`config.mk`:
```
export PLATFORM = asap7
export DESIGN_NAME = stage_mem
export DESIGN_NICKNAME = d
export VERILOG_FILES = /design/src/rtl/stage_mem_pkg.sv /design/src/rtl/mem_align.sv /design/src/rtl/stage_mem.sv
export SDC_FILE = /design/constraint.sdc
export NUM_CORES = 1
export LEC_CHECK = 0
export BUFFER_PORTS_ARGS = -buffer_cell BUFx2_ASAP7_75t_R
export CAP_MARGIN = 20
export CORE_ASPECT_RATIO = 0.5
export CORE_MARGIN = 1
export CORE_UTILIZATION = 40
export CORNER = WC
export CTS_BUF_LIST = BUFx4_ASAP7_75t_R BUFx8_ASAP7_75t_R
export DETAILED_ROUTE_END_ITERATION = 10
export PLACE_DENSITY = 0.69
export SYNTH_ARGS = -nofsm -noshare
export SYNTH_HDL_FRONTEND = slang
export SYNTH_SLANG_ARGS = --single-unit
export TNS_END_PERCENT = 5
```
`constraint.sdc`:
```
# times in ps, capacitances in fF
create_clock -name clk -period 930 [get_ports clk]
set_input_delay 93 -clock clk [delete_from_list [all_inputs] [get_ports clk]]
set_output_delay 93 -clock clk [all_outputs]
set_load 5 [all_outputs]
```
`src/rtl/stage_mem_pkg.sv`:
```
// rtl/stage_mem_pkg.sv - shared encodings for the memory stage
package stage_mem_pkg;

    typedef enum logic {
        S_IDLE = 1'b0,
        S_BUS  = 1'b1
    } state_t;

    localparam logic [2:0] F3_B  = 3'b000;
    localparam logic [2:0] F3_H  = 3'b001;
    localparam logic [2:0] F3_W  = 3'b010;
    localparam logic [2:0] F3_BU = 3'b100;
    localparam logic [2:0] F3_HU = 3'b101;

    localparam logic [3:0] BE_ALL = 4'b1111;
    localparam logic [3:0] BE_LO  = 4'b0011;
    localparam logic [3:0] BE_HI  = 4'b1100;

    // Unsigned variants exist only for loads; alignment follows access size.
    function automatic logic access_legal(input logic we, input logic [2:0] funct3,
                                          input logic [1:0] addr_lo);
        logic ok;
        case (funct3)
            F3_B:    ok = 1'b1;
            F3_H:    ok = ~addr_lo[0];
            F3_W:    ok = (addr_lo == 2'b00);
            F3_BU:   ok = ~we;
            F3_HU:   ok = ~we & ~addr_lo[0];
            default: ok = 1'b0;
        endcase
        return ok;
    endfunction

endpackage

```
`src/rtl/mem_align.sv`:
```
// rtl/mem_align.sv - byte-lane formatting for stores and extraction for loads
module mem_align
    import stage_mem_pkg::*;
(
    input  logic        we_i,
    input  logic [2:0]  funct3_i,
    input  logic [1:0]  addr_lo_i,
    input  logic [31:0] wdata_i,
    input  logic [31:0] rdata_i,
    output logic [31:0] wdata_o,
    output logic [3:0]  be_o,
    output logic [31:0] rdata_o
);

    logic [7:0]  rbyte;
    logic [15:0] rhalf;

    always_comb begin
        wdata_o = '0;
        be_o    = BE_ALL;
        if (we_i) begin
            case (funct3_i)
                F3_B: begin
                    wdata_o = {4{wdata_i[7:0]}};
                    be_o    = 4'b0001 << addr_lo_i;
                end
                F3_H: begin
                    wdata_o = {2{wdata_i[15:0]}};
                    be_o    = addr_lo_i[1] ? BE_HI : BE_LO;
                end
                default: wdata_o = wdata_i;
            endcase
        end
    end

    assign rbyte = rdata_i[{addr_lo_i, 3'b000} +: 8];
    assign rhalf = addr_lo_i[1] ? rdata_i[31:16] : rdata_i[15:0];

    always_comb begin
        case (funct3_i)
            F3_B:    rdata_o = {{24{rbyte[7]}}, rbyte};
            F3_BU:   rdata_o = {24'b0, rbyte};
            F3_H:    rdata_o = {{16{rhalf[15]}}, rhalf};
            F3_HU:   rdata_o = {16'b0, rhalf};
            default: rdata_o = rdata_i;
        endcase
    end

endmodule

```
`src/rtl/stage_mem.sv`:
```
// rtl/stage_mem.sv - memory pipeline stage: load/store bus FSM with timeout and writeback
module stage_mem
    import stage_mem_pkg::*;
#(
    parameter int TIMEOUT = 255
) (
    input  logic        clk,
    input  logic        rst,
    input  logic        i_mem_req,
    input  logic        i_mem_we,
    input  logic [31:0] i_mem_addr,
    input  logic [31:0] i_mem_wdata,
    input  logic [2:0]  i_funct3,
    input  logic        i_reg_we,
    input  logic [4:0]  i_reg_waddr,
    input  logic [31:0] i_reg_wdata,
    output logic        o_bus_req,
    output logic        o_bus_we,
    output logic [31:0] o_bus_addr,
    output logic [31:0] o_bus_wdata,
    output logic [3:0]  o_bus_be,
    input  logic        i_bus_ack,
    input  logic [31:0] i_bus_rdata,
    output logic        o_reg_we,
    output logic [4:0]  o_reg_waddr,
    output logic [31:0] o_reg_wdata,
    output logic        o_hold_flag,
    output logic        o_misalign,
    output logic        o_bus_err
);

    // Counter only needs to reach TIMEOUT-1; the abort happens on that cycle.
    localparam int CW = (TIMEOUT < 2) ? 1 : $clog2(TIMEOUT);
    localparam logic [CW-1:0] CNT_LAST = CW'(TIMEOUT - 1);

    state_t        state_q, state_d;
    logic [CW-1:0] cnt_q, cnt_d;
    logic [31:0]   addr_q, addr_d;
    logic          we_q, we_d;
    logic [2:0]    funct3_q, funct3_d;
    logic [4:0]    waddr_q, waddr_d;
    logic [31:0]   wdata_q, wdata_d;
    logic [3:0]    be_q, be_d;
    logic          reg_we_q, reg_we_d;
    logic [4:0]    reg_waddr_q, reg_waddr_d;
    logic [31:0]   reg_wdata_q, reg_wdata_d;
    logic          misalign_q, misalign_d;
    logic          bus_err_q, bus_err_d;

    logic          in_bus;
    logic          legal;
    logic [31:0]   fmt_wdata;
    logic [3:0]    fmt_be;
    logic [31:0]   ext_rdata;

    assign in_bus = (state_q == S_BUS);
    assign legal  = access_legal(i_mem_we, i_funct3, i_mem_addr[1:0]);

    // One aligner serves both directions: formatting in IDLE, extraction in BUS.
    mem_align u_align (
        .we_i      (i_mem_we),
        .funct3_i  (in_bus ? funct3_q : i_funct3),
        .addr_lo_i (in_bus ? addr_q[1:0] : i_mem_addr[1:0]),
        .wdata_i   (i_mem_wdata),
        .rdata_i   (i_bus_rdata),
        .wdata_o   (fmt_wdata),
        .be_o      (fmt_be),
        .rdata_o   (ext_rdata)
    );

    always_comb begin
        state_d     = state_q;
        cnt_d       = cnt_q;
        addr_d      = addr_q;
        we_d        = we_q;
        funct3_d    = funct3_q;
        waddr_d     = waddr_q;
        wdata_d     = wdata_q;
        be_d        = be_q;
        reg_we_d    = 1'b0;
        reg_waddr_d = reg_waddr_q;
        reg_wdata_d = reg_wdata_q;
        misalign_d  = 1'b0;
        bus_err_d   = 1'b0;
        o_hold_flag = 1'b0;
        case (state_q)
            S_IDLE: begin
                if (!i_mem_req) begin
                    reg_we_d    = i_reg_we;
                    reg_waddr_d = i_reg_waddr;
                    reg_wdata_d = i_reg_wdata;
                end else if (legal) begin
                    o_hold_flag = 1'b1;
                    state_d     = S_BUS;
                    cnt_d       = '0;
                    addr_d      = i_mem_addr;
                    we_d        = i_mem_we;
                    funct3_d    = i_funct3;
                    waddr_d     = i_reg_waddr;
                    wdata_d     = fmt_wdata;
                    be_d        = fmt_be;
                end else begin
                    misalign_d = 1'b1;
                end
            end
            S_BUS: begin
                o_hold_flag = ~i_bus_ack;
                if (i_bus_ack) begin
                    state_d = S_IDLE;
                    if (!we_q) begin
                        reg_we_d    = 1'b1;
                        reg_waddr_d = waddr_q;
                        reg_wdata_d = ext_rdata;
                    end
                end else if (cnt_q == CNT_LAST) begin
                    state_d   = S_IDLE;
                    bus_err_d = 1'b1;
                end else begin
                    cnt_d = cnt_q + CW'(1);
                end
            end
            default: state_d = S_IDLE;
        endcase
    end

    always_ff @(posedge clk) begin
        if (rst) begin
            state_q     <= S_IDLE;
            cnt_q       <= '0;
            addr_q      <= '0;
            we_q        <= 1'b0;
            funct3_q    <= '0;
            waddr_q     <= '0;
            wdata_q     <= '0;
            be_q        <= '0;
            reg_we_q    <= 1'b0;
            reg_waddr_q <= '0;
            reg_wdata_q <= '0;
            misalign_q  <= 1'b0;
            bus_err_q   <= 1'b0;
        end else begin
            state_q     <= state_d;
            cnt_q       <= cnt_d;
            addr_q      <= addr_d;
            we_q        <= we_d;
            funct3_q    <= funct3_d;
            waddr_q     <= waddr_d;
            wdata_q     <= wdata_d;
            be_q        <= be_d;
            reg_we_q    <= reg_we_d;
            reg_waddr_q <= reg_waddr_d;
            reg_wdata_q <= reg_wdata_d;
            misalign_q  <= misalign_d;
            bus_err_q   <= bus_err_d;
        end
    end

    assign o_bus_req   = in_bus;
    assign o_bus_we    = in_bus & we_q;
    assign o_bus_addr  = in_bus ? {addr_q[31:2], 2'b00} : '0;
    assign o_bus_wdata = in_bus ? wdata_q : '0;
    assign o_bus_be    = in_bus ? be_q : '0;
    assign o_reg_we    = reg_we_q;
    assign o_reg_waddr = reg_waddr_q;
    assign o_reg_wdata = reg_wdata_q;
    assign o_misalign  = misalign_q;
    assign o_bus_err   = bus_err_q;

endmodule

```
==> results of run 1 <==
[kinds of logic (layout without fill, tap and decap cells)]
kind of cell	after synthesis	after routing
XOR/XNOR	1	1
AND/OR/NAND/NOR	290	290
other	1	2
AO/OA/AOI/OAI	221	221
flip-flops	126	126
buffers and inverters	245	390
[worst max-delay path, stage by stage, from the launching register on]
cell and delay (ps):
DFFHQNx3 164, INVx8 62, OR4x1 113, NAND2x2 62, AND2x2 40, AO221x1 75, OR3x2 77, OA21x2 51
[how the worst min path moves through the flow]
stage	start	to	slack, ps	cells after the start
final	i_reg_we	o_reg_we$_SDFF_PP0_	42	2
after floorplan	cnt_q[5]$_SDFFE_PP0P_	cnt_q[5]$_SDFFE_PP0P_	98	2
after detailed placement	o_reg_wdata[8]$_SDFFE_PP0P_	o_reg_wdata[8]$_SDFFE_PP0P_	101	2
after global routing	i_reg_we	o_reg_we$_SDFF_PP0_	34	2
after CTS	i_reg_we	o_reg_we$_SDFF_PP0_	38	2
after global placement	wdata_q[25]$_SDFFE_PP0P_	wdata_q[25]$_SDFFE_PP0P_	101	2
[synth_stat cells (all sizes together)]
library cell	n
OR4	12
OA22	1
AO21	34
OR3	41
OAI21	10
AND5	1
OR5	1
TIELO	1
NOR2	78
OA21	31
AND2	53
XOR2	1
AND3	23
DFFHQN	126
AOI21	11
AOI211	1
NAND2	67
AND4	1
OAI22	1
AO221	22
INV	102
AO32	41
BUF	143
OR2	13
OA211	69
[sequential cells by signal, indices dropped and copies added (netlist names)]
register / count
waddr_q: 5
o_bus_err: 1
funct3_q: 3
o_reg_wdata: 32
we_q: 1
be_q: 4
o_bus_req: 1
o_reg_we: 1
wdata_q: 32
o_reg_waddr: 5
o_misalign: 1
addr_q: 32
cnt_q: 8
[power breakdown]
part	switching, mW	internal, mW	total, mW
sequential	0.00559	0.137	0.143
combinational	0.0373	0.0332	0.0716
clock	0.0484	0.0645	0.113
[layer usage]
layer,share of wire (%),GRT usage [%],up-vias,wire length (um)
M7,0,0,-,0
M4,9.9,3.67,217,267
M2,36,21.0,4374,982
M6,0,0,0,0
M5,7.5,4.81,0,204
M1,-,-,3197,-
M3,46,18.9,614,1250
[area by class of cell]
class | instances | area, um^2 | area share, %
Tap cell | 82 | 2.39 | 2.02
Clock inverter | 6 | 0.437 | 0.370
Clock buffer | 25 | 3.94 | 3.33
Multi-Input combinational cell | 512 | 51.0 | 43.2
Inverter | 102 | 4.61 | 3.90
Timing Repair Buffer | 257 | 18.9 | 16.0
Sequential cell | 126 | 36.8 | 31.1
Tie cell | 2 | 0.0875 | 0.0741
==> key figures, run 1 <==
Run status
  • Outcome: finished, final reports clean

Critical path
  • Crit path DAT: 769 ps
  • Crit. End Element: flip-flop
  • CP endpoint: o_reg_wdata[23]$_SDFFE_PP0P_
  • R2r setup slk: 232 ps
  • Reg-to-reg startpoint: o_bus_req$_SDFF_PP0_
  • WP data required: 1000 ps
  • Worst setup SP type: flip-flop
  • Worst Reg-to-Reg Cells: 7
  • Setup crit start: o_bus_req$_SDFF_PP0_
  • Reg-to-reg endpoint: o_reg_wdata[23]$_SDFFE_PP0P_
  • Crit path kind: reg2reg
  • Critical Path Fanout Max: 44

Routing
  • WL final: 2710 um
  • # DRC: 0
  • Drt pass-1 iters: 4
  • Via Count: 8,402
  • DRT iter0 DRCs: 278
  • Routed Antenna Nets: 0
  • Drt wl/cell: 2.44 um
  • Vias per cell: 7.56

STA
  • Final setup skew: 5.54 ps
  • Fmax: 1430 MHz
  • Minimum clock period: 698 ps
  • Setup tns final: 0 ps
  • Slew HR: 16.9%
  • Period utilisation layout: 75.1%
  • RSZ-0062 raised after global routing: no
  • Final max-slew violation count: 0
  • Slack of the critical path: 232 ps
  • Worst Hold Slack: 41.5 ps
  • Least-Margin Pin Slew: 266 ps
  • Setup violators final: 0
  • Fin. Hold Viols: 0

Floorplanning
  • Site Rows: 41
  • # IOs: 253
  • Initial Utilization: 41.1%
  • Core Area: 251 um^2
  • Chip height: 13.4 um
  • Die width: 24.7 um
  • Die area: 330 um^2

Clock tree
  • CTS resizes: 0
  • # Post-CTS Setup Buffers: 0
  • CTS sink cnt: 126
  • TritonCTS clock tree: done
  • Total CTS buffers: 17
  • Hold-fix buffers, CTS: 0
  • H-tree depth: 4
  • Root buf cell: BUFx8
  • Clock Tree Buf Depth: 2
  • Worst skew pair latency: 91 ps
  • Worst-path clk slew: 22 ps

Final layout
  • Most common cell after layout, fill and taps aside: BUFx2
  • Area Overhead vs Synth: 14.4%
  • Layout Nets: 1,160
  • Post-route core utilization: 47.0%
  • Post-Layout Cell Count: 1,112
  • Commonest non-fill, non-tap cells in the layout: BUFx2 (254), DFFHQNx1 (125), INVx1 (99), NOR2x1 (78), OA211x2 (69)
  • Fin area: 118 um^2
  • Fraction of layout cells with a size suffix above 1: 45.0%
  • # diodes: 0
  • Fillers: 1,335

Placed design
  • DP Cell Count: 1,081
  • RePlAce Congestion: 0.563
  • Number of port buffers: 250
  • Placed Area: 114 um^2
  • HPWL after DPL: 2050 um
  • Pre-CTS setup slack: 250 ps

Yosys
  • Largest family of logic cells by synthesized area: simple AND/OR/NAND/NOR gates
  • Synth top area share: 35.6%
  • Adder-Cell Fraction of Synth Area: 0%
  • Synth Cell Area: 103 um^2
  • Register area share after synthesis: 35.6%
  • Cells after Synth: 884
  • Synth Register Bits: 126
  • XOR/XNOR share of the synthesized area: 0.155%
  • Synth Warn #: 1
  • Synth area leader: DFFHQNx1
  • Compound-gate portion of the synthesized area: 24.3%
  • Simple-gate share of the synthesized area: 24.9%
  • Mapped Avg Cell Area: 0.117 um^2
  • Netlist cell types: 32
  • Largest cells by area after synthesis: DFFHQNx1 (36%), BUFx2 (9.7%), OA211x2 (7.8%)

Global routing
  • GRT Util Overall: 9.82%
  • Grt ovf: 0
  • Largest net degree at the start of global routing: 68
  • Vias in the first global route: 7,837
  • First-pass GRT wire length: 4090 um

Power and ir drop
  • Total power: 0.328 mW
  • Leakage: 1490 nW
  • PwrDens: 2780 nW/um^2
  • Max rail drop VDD: 1.24 mV

Worst hold path
  • Worst Hold Class: in2reg

Job
  • MaxCap Viol Count: 0
No activity file was read; power rests on OpenSTA's default activity.
==> run 2, diff against run 1 <==
--- a/config.mk
+++ b/config.mk
@@ -13,7 +13,7 @@
 export CORNER = WC
 export CTS_BUF_LIST = BUFx4_ASAP7_75t_R BUFx8_ASAP7_75t_R
 export DETAILED_ROUTE_END_ITERATION = 10
-export PLACE_DENSITY = 0.69
+export PLACE_DENSITY = 0.71
 export SYNTH_ARGS = -nofsm -noshare
 export SYNTH_HDL_FRONTEND = slang
 export SYNTH_SLANG_ARGS = --single-unit
==> constraint.sdc (replaced) <==
# times in ps, capacitances in fF
create_clock -name clk -period 580 [get_ports clk]
set_input_delay 58 -clock clk [delete_from_list [all_inputs] [get_ports clk]]
set_output_delay 58 -clock clk [all_outputs]
set_load 5 [all_outputs]
==> run 2 against run 1 <==
Final cell count up 1.8%. Die area unchanged. Critical path depth down 1. Via count increased by 1.2%. Global-route usage rose by 0.080 points. Non-clock buffer count rose by 19. Core utilization is 0.55 points higher. Sequential power rose by 59%. Clock power increased by 49%. Count of clock-buffer cells in the layout decreased by 6. Register-to-register slack got worse by 200 ps. Flip-flop and latch count unchanged. Critical path type is now reg2out.
==> key figures, run 2 (same netlist as run 1, synthesis figures left out) <==
Routing
  • Vias per cell: 7.52 (-0.54%)
  • DRT iter0 DRCs: 223 (-20%)
  • Drt wl/cell: 2.41 um (-1.1%)
  • WL M4: 251 um (-6.0%)
  • WL final: 2730 um (+0.70%)
  • Routed Antenna Nets: 0 (unchanged)
  • Drt pass-1 iters: 5 (+1)
  • Routed wl M3: 1250 um (-0.56%)
  • # DRC: 0 (unchanged)
  • Via Count: 8,507 (+1.2%)
  • DRT M2 WL: 1000 um (+2.0%)

STA
  • Period utilisation layout: 96.1%
  • Minimum clock period: 557 ps
  • Fin. Hold Viols: 0 (unchanged)
  • RSZ-0062 raised after global routing: no
  • Fmax: 1790 MHz
  • Setup violators final: 0 (unchanged)
  • Least-Margin Pin Slew: 227 ps (-38.9 ps)
  • Final setup skew: 8.62 ps (+3.09 ps)
  • Final max-slew violation count: 0 (unchanged)
  • Setup tns final: 0 ps (unchanged)
  • Slew HR: 29.0% (+12 points)

Clock tree
  • H-tree depth: 4 (unchanged)
  • Worst skew pair latency: 93 ps (+3 ps)
  • Clock Tree Buf Depth: 2 (unchanged)
  • CTS sink cnt: 126 (unchanged)
  • TritonCTS clock tree: done
  • Worst-path clk slew: 24 ps (+2 ps)
  • Total CTS buffers: 17 (unchanged)
  • Root buf cell: BUFx8

Placed design
  • HPWL after DPL: 2050 um (+0.15%)
  • Placed Area: 115 um^2 (+0.88%)
  • Number of port buffers: 250 (unchanged)
  • DP Cell Count: 1,093 (+1.1%)
  • RePlAce Congestion: 0.578 (+2.7%)

Critical path
  • WP buf/inv: 3 (+2)
  • Critical Path Fanout Max: 43 (-2.3%)
  • Crit. End Element: primary output
  • Crit path max-delay cell type: DFFHQNx3
  • CP cell instances: BUFx12f -> NAND2x1 -> AOI21x1 -> BUFx2 -> OR2x2 -> BUFx2
  • CP most frequent cell: BUFx2
  • WP data required: 522 ps (-478 ps)
  • Crit path kind: reg2out
  • R2r setup slk: 30 ps (-202 ps)
  • Worst stage delay on the critical path: 138 ps (-26 ps)
  • Worst setup SP type: flip-flop
  • Crit path DAT: 499 ps (-269 ps)
  • Cell family contributing the most delay on the critical path: buffers and inverters

Floorplanning
  • Core Area: 251 um^2 (unchanged)
  • Site Rows: 41 (unchanged)
  • Initial Utilization: 41.1% (unchanged)
  • Die area: 330 um^2 (unchanged)
  • Chip height: 13.4 um (unchanged)
  • # IOs: 253 (unchanged)
  • Die width: 24.7 um (unchanged)

Global routing
  • First-pass GRT wire length: 4110 um (+0.42%)
  • Largest net degree at the start of global routing: 54 (-21%)
  • Vias in the first global route: 8,104 (+3.4%)
  • GRT Util Overall: 9.90% (+0.080 points)
  • Grt ovf: 0 (unchanged)

Final layout
  • Layout Nets: 1,179 (+1.6%)
  • # diodes: 0 (unchanged)
  • Fraction of layout cells with a size suffix above 1: 46.1% (+1.0 points)
  • Area Overhead vs Synth: 15.7%
  • Post-Layout Cell Count: 1,132 (+1.8%)
  • Most common cell after layout, fill and taps aside: BUFx2
  • Fillers: 1,328 (-0.52%)
  • Fin area: 119 um^2 (+1.2%)
  • Commonest non-fill, non-tap cells in the layout: BUFx2 (268), DFFHQNx1 (125), INVx1 (99), NOR2x1 (78), OA211x2 (69)

Worst hold path
  • Worst Hold Class: in2reg

Power and ir drop
  • PwrDens: 4290 nW/um^2 (+55%)
  • Max rail drop VDD: 1.78 mV (+43%)
  • Leakage: 1510 nW (+1.7%)

Job
  • MaxCap Viol Count: 0 (unchanged)

Run status
  • Outcome: finished, final reports clean
run 2: changes by cell type in the layout (fill, tap and decap cells not counted), sizes merged:
| cell | delta |
|---|---|
| INV | +7 |
| BUF | +13 |
run 2: where the power goes:
group	total (mW)	internal [mW]	leakage [nW]	switching, mW
logic	0.117	0.0546	1100	0.0616
clock network	0.168	0.0879	71.8	0.0796
registers	0.228	0.220	338	0.00774
run 2: layout make-up:
cell class / instances / area (um^2) / share of cell area [%]
repair buffers: 276 / 20.6 / 17.2
inverters: 102 / 4.61 / 3.86
flip-flops and latches: 126 / 36.8 / 30.8
multi-input cells: 512 / 51.0 / 42.7
well taps: 82 / 2.39 / 2.00
tie cells: 2 / 0.0875 / 0.0732
clock buffers: 19 / 3.18 / 2.66
clock inverters: 13 / 0.889 / 0.744
run 2: metal layers:
| layer | track usage (%) | vias up | part of all wire, % |
|---|---|---|---|
| M2 | 21.3 | 4447 | 37 |
| M3 | 18.6 | 602 | 46 |
| M6 | 0 | 0 | 0 |
| M7 | 0 | - | 0 |
| M4 | 3.70 | 222 | 9.2 |
| M5 | 5.22 | 0 | 8.3 |
| M1 | - | 3236 | - |
run 2: path summary, 6_finish.rpt:
kind / end / cells after the start / start
worst min-delay path: wdata_q[7]$_SDFFE_PP0P_ / 2 / i_mem_wdata[7]
worst min register to register: o_reg_wdata[13]$_SDFFE_PP0P_ / 2 / o_reg_wdata[13]$_SDFFE_PP0P_
worst max register to register: o_reg_wdata[22]$_SDFFE_PP0P_ / 6 / o_bus_req$_SDFF_PP0_
worst max-delay path: o_hold_flag / 6 / o_bus_req$_SDFF_PP0_
run 2: per-stage QoR:
stage	worst slack [ps]	util (%)	hold WS (ps)	total power, mW
6_report	22.6	47.6	7.96	0.513
5_1_grt	1.79	47.6	2.21	0.530
4_1_cts	7.11	47.4	0.469	0.515
3_5_place_dp	34.7	45.7	99.8	0.351
3_3_place_gp	37.7	45.7	99.4	0.350
2_1_floorplan	85.6	-	68.8	0.327
run 2: timing repair:
action,CTS,global route
hold endpoints to repair,1,6
hold buffers,1,6
endpoints found under the setup margin,35,1
gates resized for setup,5,1
setup buffers,0,0
==> run 3, diff against run 2 <==
--- a/config.mk
+++ b/config.mk
@@ -13,8 +13,10 @@
 export CORNER = WC
 export CTS_BUF_LIST = BUFx4_ASAP7_75t_R BUFx8_ASAP7_75t_R
 export DETAILED_ROUTE_END_ITERATION = 10
-export PLACE_DENSITY = 0.71
+export PLACE_DENSITY = 0.7
 export SYNTH_ARGS = -nofsm -noshare
 export SYNTH_HDL_FRONTEND = slang
+export SYNTH_HIERARCHICAL = 1
+export SYNTH_MINIMUM_KEEP_SIZE = 0
 export SYNTH_SLANG_ARGS = --single-unit
 export TNS_END_PERCENT = 5
==> run 3 against run 2 <==
Via count increased by 1.4%. Register-to-register slack improved by 3 ps. Clock power increased by 10%. Synthesized cell count increased by 9.8%. Sequential share of layout area decreased by 1.6 points. Final cell count increased by 3.9%. Non-clock buffer count increased by 5. Core utilization decreased by 1.8 points. Global-route usage decreased by 0.47 points.
==> key figures, run 3 <==
STA
  • Minimum clock period: 568 ps (+10.5 ps)
  • Final setup skew: 4.60 ps (-4.02 ps)
  • Fin. Hold Viols: 0 (unchanged)
  • Slew HR: 29.2% (+0.25 points)
  • Final max-slew violation count: 0 (unchanged)
  • Period utilisation layout: 97.9% (+1.8 points)
  • Worst Hold Slack: 12.4 ps (+4.41 ps)
  • Setup tns final: 0 ps (unchanged)
  • Fmax: 1760 MHz (-1.9%)
  • Least-Margin Pin Slew: 226 ps (-0.784 ps)
  • RSZ-0062 raised after global routing: yes
  • Setup violators final: 0 (unchanged)

Yosys
  • Top post-synthesis cells by count: BUFx2 (176), OA211x2 (134), NAND2x1 (131), DFFHQNx1 (126), AND2x2 (83)
  • Synth Warn #: 33 (+32)
  • Synth top area share: 32.7% (-2.9 points)
  • Mapped Avg Cell Area: 0.116 um^2 (-0.95%)
  • Register area share after synthesis: 32.7% (-2.9 points)
  • Most common cell in the netlist: BUFx2
  • Top_reg_cell synth: DFFHQNx1
  • Adder-Cell Fraction of Synth Area: 0% (unchanged)
  • Cells after Synth: 971 (+9.8%)
  • Largest family of logic cells by synthesized area: compound AO/OA/AOI/OAI gates
  • Netlist cell types: 38 (+19%)
  • Simple-gate share of the synthesized area: 25.5% (+0.59 points)
  • Asr flop ratio synth: 0% (unchanged)
  • Compound-gate portion of the synthesized area: 25.7% (+1.4 points)
  • Synth Register Bits: 126 (unchanged)
  • Synth Cell Area: 112 um^2 (+8.8%)
  • Largest cells by area after synthesis: DFFHQNx1 (33%), OA211x2 (14%), BUFx2 (11%)
  • Synth area leader: DFFHQNx1
  • XOR/XNOR share of the synthesized area: 0% (-0.16 points)

Floorplanning
  • Die width: 25.7 um (+4.0%)
  • Core Area: 275 um^2 (+9.4%)
  • Chip height: 13.8 um (+3.7%)
  • Die area: 356 um^2 (+7.8%)
  • Site Rows: 43 (+4.9%)
  • # IOs: 253 (unchanged)
  • Initial Utilization: 40.9% (-0.22 points)

Global routing
  • Vias in the first global route: 8,104 (unchanged)
  • M3 usage: 17.7% (-0.93 points)
  • Grt ovf: 0 (unchanged)
  • Largest net degree at the start of global routing: 70 (+30%)
  • GRT Util Overall: 9.43% (-0.47 points)
  • Global routing usage on M4: 3.37% (-0.33 points)
  • First-pass GRT wire length: 4230 um (+2.9%)
  • M2 usage: 19.9% (-1.4 points)
  • GR peak layer: M2

Critical path
  • Crit path max-delay cell type: DFFHQNx3
  • Reg-to-reg startpoint: o_bus_req$_SDFF_PP0_
  • CP cell instances: BUFx6f -> BUFx6f -> NOR2x1 -> BUFx2
  • Crit path DAT: 510 ps (+10 ps)
  • Worst stage delay on the critical path: 106 ps (-32 ps)
  • Crit path kind: reg2out
  • WP data required: 522 ps (about the same)
  • Critical Path Fanout Max: 69 (+60%)
  • Cell family contributing the most delay on the critical path: buffers and inverters
  • WP buf/inv: 3 (unchanged)
  • CP most frequent cell: BUFx6f
  • Crit. End Element: primary output
  • Worst Reg-to-Reg Cells: 8 (+2)
  • R2r setup slk: 32 ps (+3 ps)
  • Reg-to-reg endpoint: o_reg_wdata[20]$_SDFFE_PP0P_
  • Worst setup SP type: flip-flop

Power and ir drop
  • Clock power frac: 33.1% (+0.4 points)
  • PwrDens: 4450 nW/um^2 (+3.7%)
  • Combinational share of power: 25.0% (+2.1 points)
  • Max rail drop VDD: 1.86 mV (+4.5%)
  • Cell-internal power: 0.400 mW (+10%)
  • Sw frac: 28.3% (-0.71 points)
  • Leakage: 1600 nW (+5.3%)
  • Register share of total power: 41.9% (-2.6 points)
  • Sw Pwr: 0.159 mW (+6.5%)

Clock tree
  • CTS sink cnt: 126 (unchanged)
  • Worst skew pair latency: 90 ps (-4 ps)
  • Worst-path clk slew: 22 ps (-2 ps)
  • H-tree depth: 4 (unchanged)
  • Clock Tree Buf Depth: 2 (unchanged)
  • Total CTS buffers: 17 (unchanged)
  • Root buf cell: BUFx8
  • TritonCTS clock tree: done

Final layout
  • Most common cell after layout, fill and taps aside: BUFx2
  • Layout Nets: 1,220 (+3.5%)
  • # diodes: 0 (unchanged)
  • Fillers: 1,436 (+8.1%)
  • Multi-input logic area: 57.6 um^2 (+13%)
  • Area Overhead vs Synth: 12.0%
  • Commonest non-fill, non-tap cells in the layout: BUFx2 (263), OA211x2 (134), NAND2x1 (131), DFFHQNx1 (125), AND2x2 (83)
  • Fraction of layout cells with a size suffix above 1: 52.9% (+6.8 points)
  • Register area: 36.8 um^2 (unchanged)

Placed design
  • HPWL after DPL: 2130 um (+4.0%)
  • Number of port buffers: 250 (unchanged)
  • RePlAce Congestion: 0.586 (+1.4%)

Worst hold path
  • Worst Hold Class: in2reg
  • Hold Path Origin: i_mem_req
  • Worst hold endpoint: o_misalign$_SDFF_PP0_
  • Hold Crit Depth: 2 (unchanged)

Routing
  • Vias per cell: 7.34 (-2.4%)
  • # DRC: 0 (unchanged)
  • Routed Antenna Nets: 0 (unchanged)
  • Drt pass-1 iters: 4 (-1)
  • DRT iter0 DRCs: 296 (+33%)
  • Drt wl/cell: 2.38 um (-1.1%)
  • WL final: 2800 um (+2.8%)
  • Via Count: 8,629 (+1.4%)

Job
  • MaxCap Viol Count: 0 (unchanged)

Run status
  • Outcome: finished, final reports clean
[run 3: changes by cell type after synthesis, sizes merged, moves of 16 or more]
cell,delta
AND2,+31
AND3,-16
AO21,+49
AO32,-39
BUF,+51
INV,-35
NAND2,+64
OA21,-19
OA211,+65
OR3,-35
[run 3: final cells by class]
cell class	count	share of cell area [%]
clock buffers	25	3.24
multi-input cells	583	45.7
tie cells	2	0.0695
repair buffers	281	17.0
inverters	67	2.41
well taps	86	1.99
flip-flops and latches	126	29.2
clock inverters	6	0.324
[run 3: how the worst max path moves through the flow]
stage | startpoint | to | slack, ps | cells past startpoint
after CTS | o_bus_req$_SDFF_PP0_ | o_reg_wdata[20]$_SDFFE_PP0P_ | 11 | 9
after global routing | o_bus_req$_SDFF_PP0_ | o_bus_wdata[0] | -6 | 4
after global placement | o_bus_req$_SDFF_PP0_ | o_reg_wdata[22]$_SDFFE_PP0P_ | 22 | 9
after detailed placement | o_bus_req$_SDFF_PP0_ | o_reg_wdata[26]$_SDFFE_PP0P_ | 14 | 9
final | o_bus_req$_SDFF_PP0_ | o_bus_wdata[0] | 12 | 4
after floorplan | o_bus_req$_SDFF_PP0_ | o_reg_wdata[25]$_SDFFE_PP0P_ | 2 | 15
[run 3: routing by layer]
metal / share of wire (%) / wire length [um] / up-vias
M5: 8.9 / 250 / 2
M2: 37 / 1040 / 4517
M6: 0 / 0 / 0
M4: 8.3 / 233 / 218
M1: - / - / 3345
M7: 0 / 0 / -
M3: 46 / 1280 / 547
[run 3: power groups by stage]
stage	Sequential (mW)	Combinational (mW)	Clock [mW]
floorplan	0.240	0.124	0
global placement	0.241	0.139	0
detailed placement	0.241	0.139	0
CTS	0.235	0.140	0.187
global route	0.236	0.146	0.194
finish	0.235	0.140	0.185
[run 3: cell families (layout without fill, tap and decap cells)]
kind of cell | after synthesis | in the layout
other | 1 | 2
AOI/OAI and AO/OA | 260 | 260
buffers and inverters | 261 | 379
DFF | 126 | 126
and+or+nand+nor | 323 | 323
[run 3: metrics by stage]
step	setup slack [ps]	utilization, %	instance area (um^2)	cells	power (mW)
after floorplan	1.80	-	113	972	0.364
after global placement	22.2	44.1	121	1144	0.380
after detailed placement	14.1	44.1	121	1144	0.381
after CTS	11.4	45.8	126	1176	0.562
after global routing	-5.66	45.8	126	1176	0.577
final	12.1	45.8	126	1176	0.560
[run 3: timing repair]
action | in CTS | in global routing
endpoints found under the setup margin | 39 | 24
resized for setup | 5 | 1
hold buffers | 1 | 0
setup buffers | 0 | 0
hold endpoints to repair | 1 | 0
pin swaps | 0 | 0
[run 3: worst reg2reg max path, stage delays in order, from the launching register on]
cell and delay (ps):
DFFHQNx3 122, INVx4 52, OA21x2 63, INVx2 34, AO211x2 46, AO32x2 89, AO21x2 54, AO21x1 31
OA211x2 49
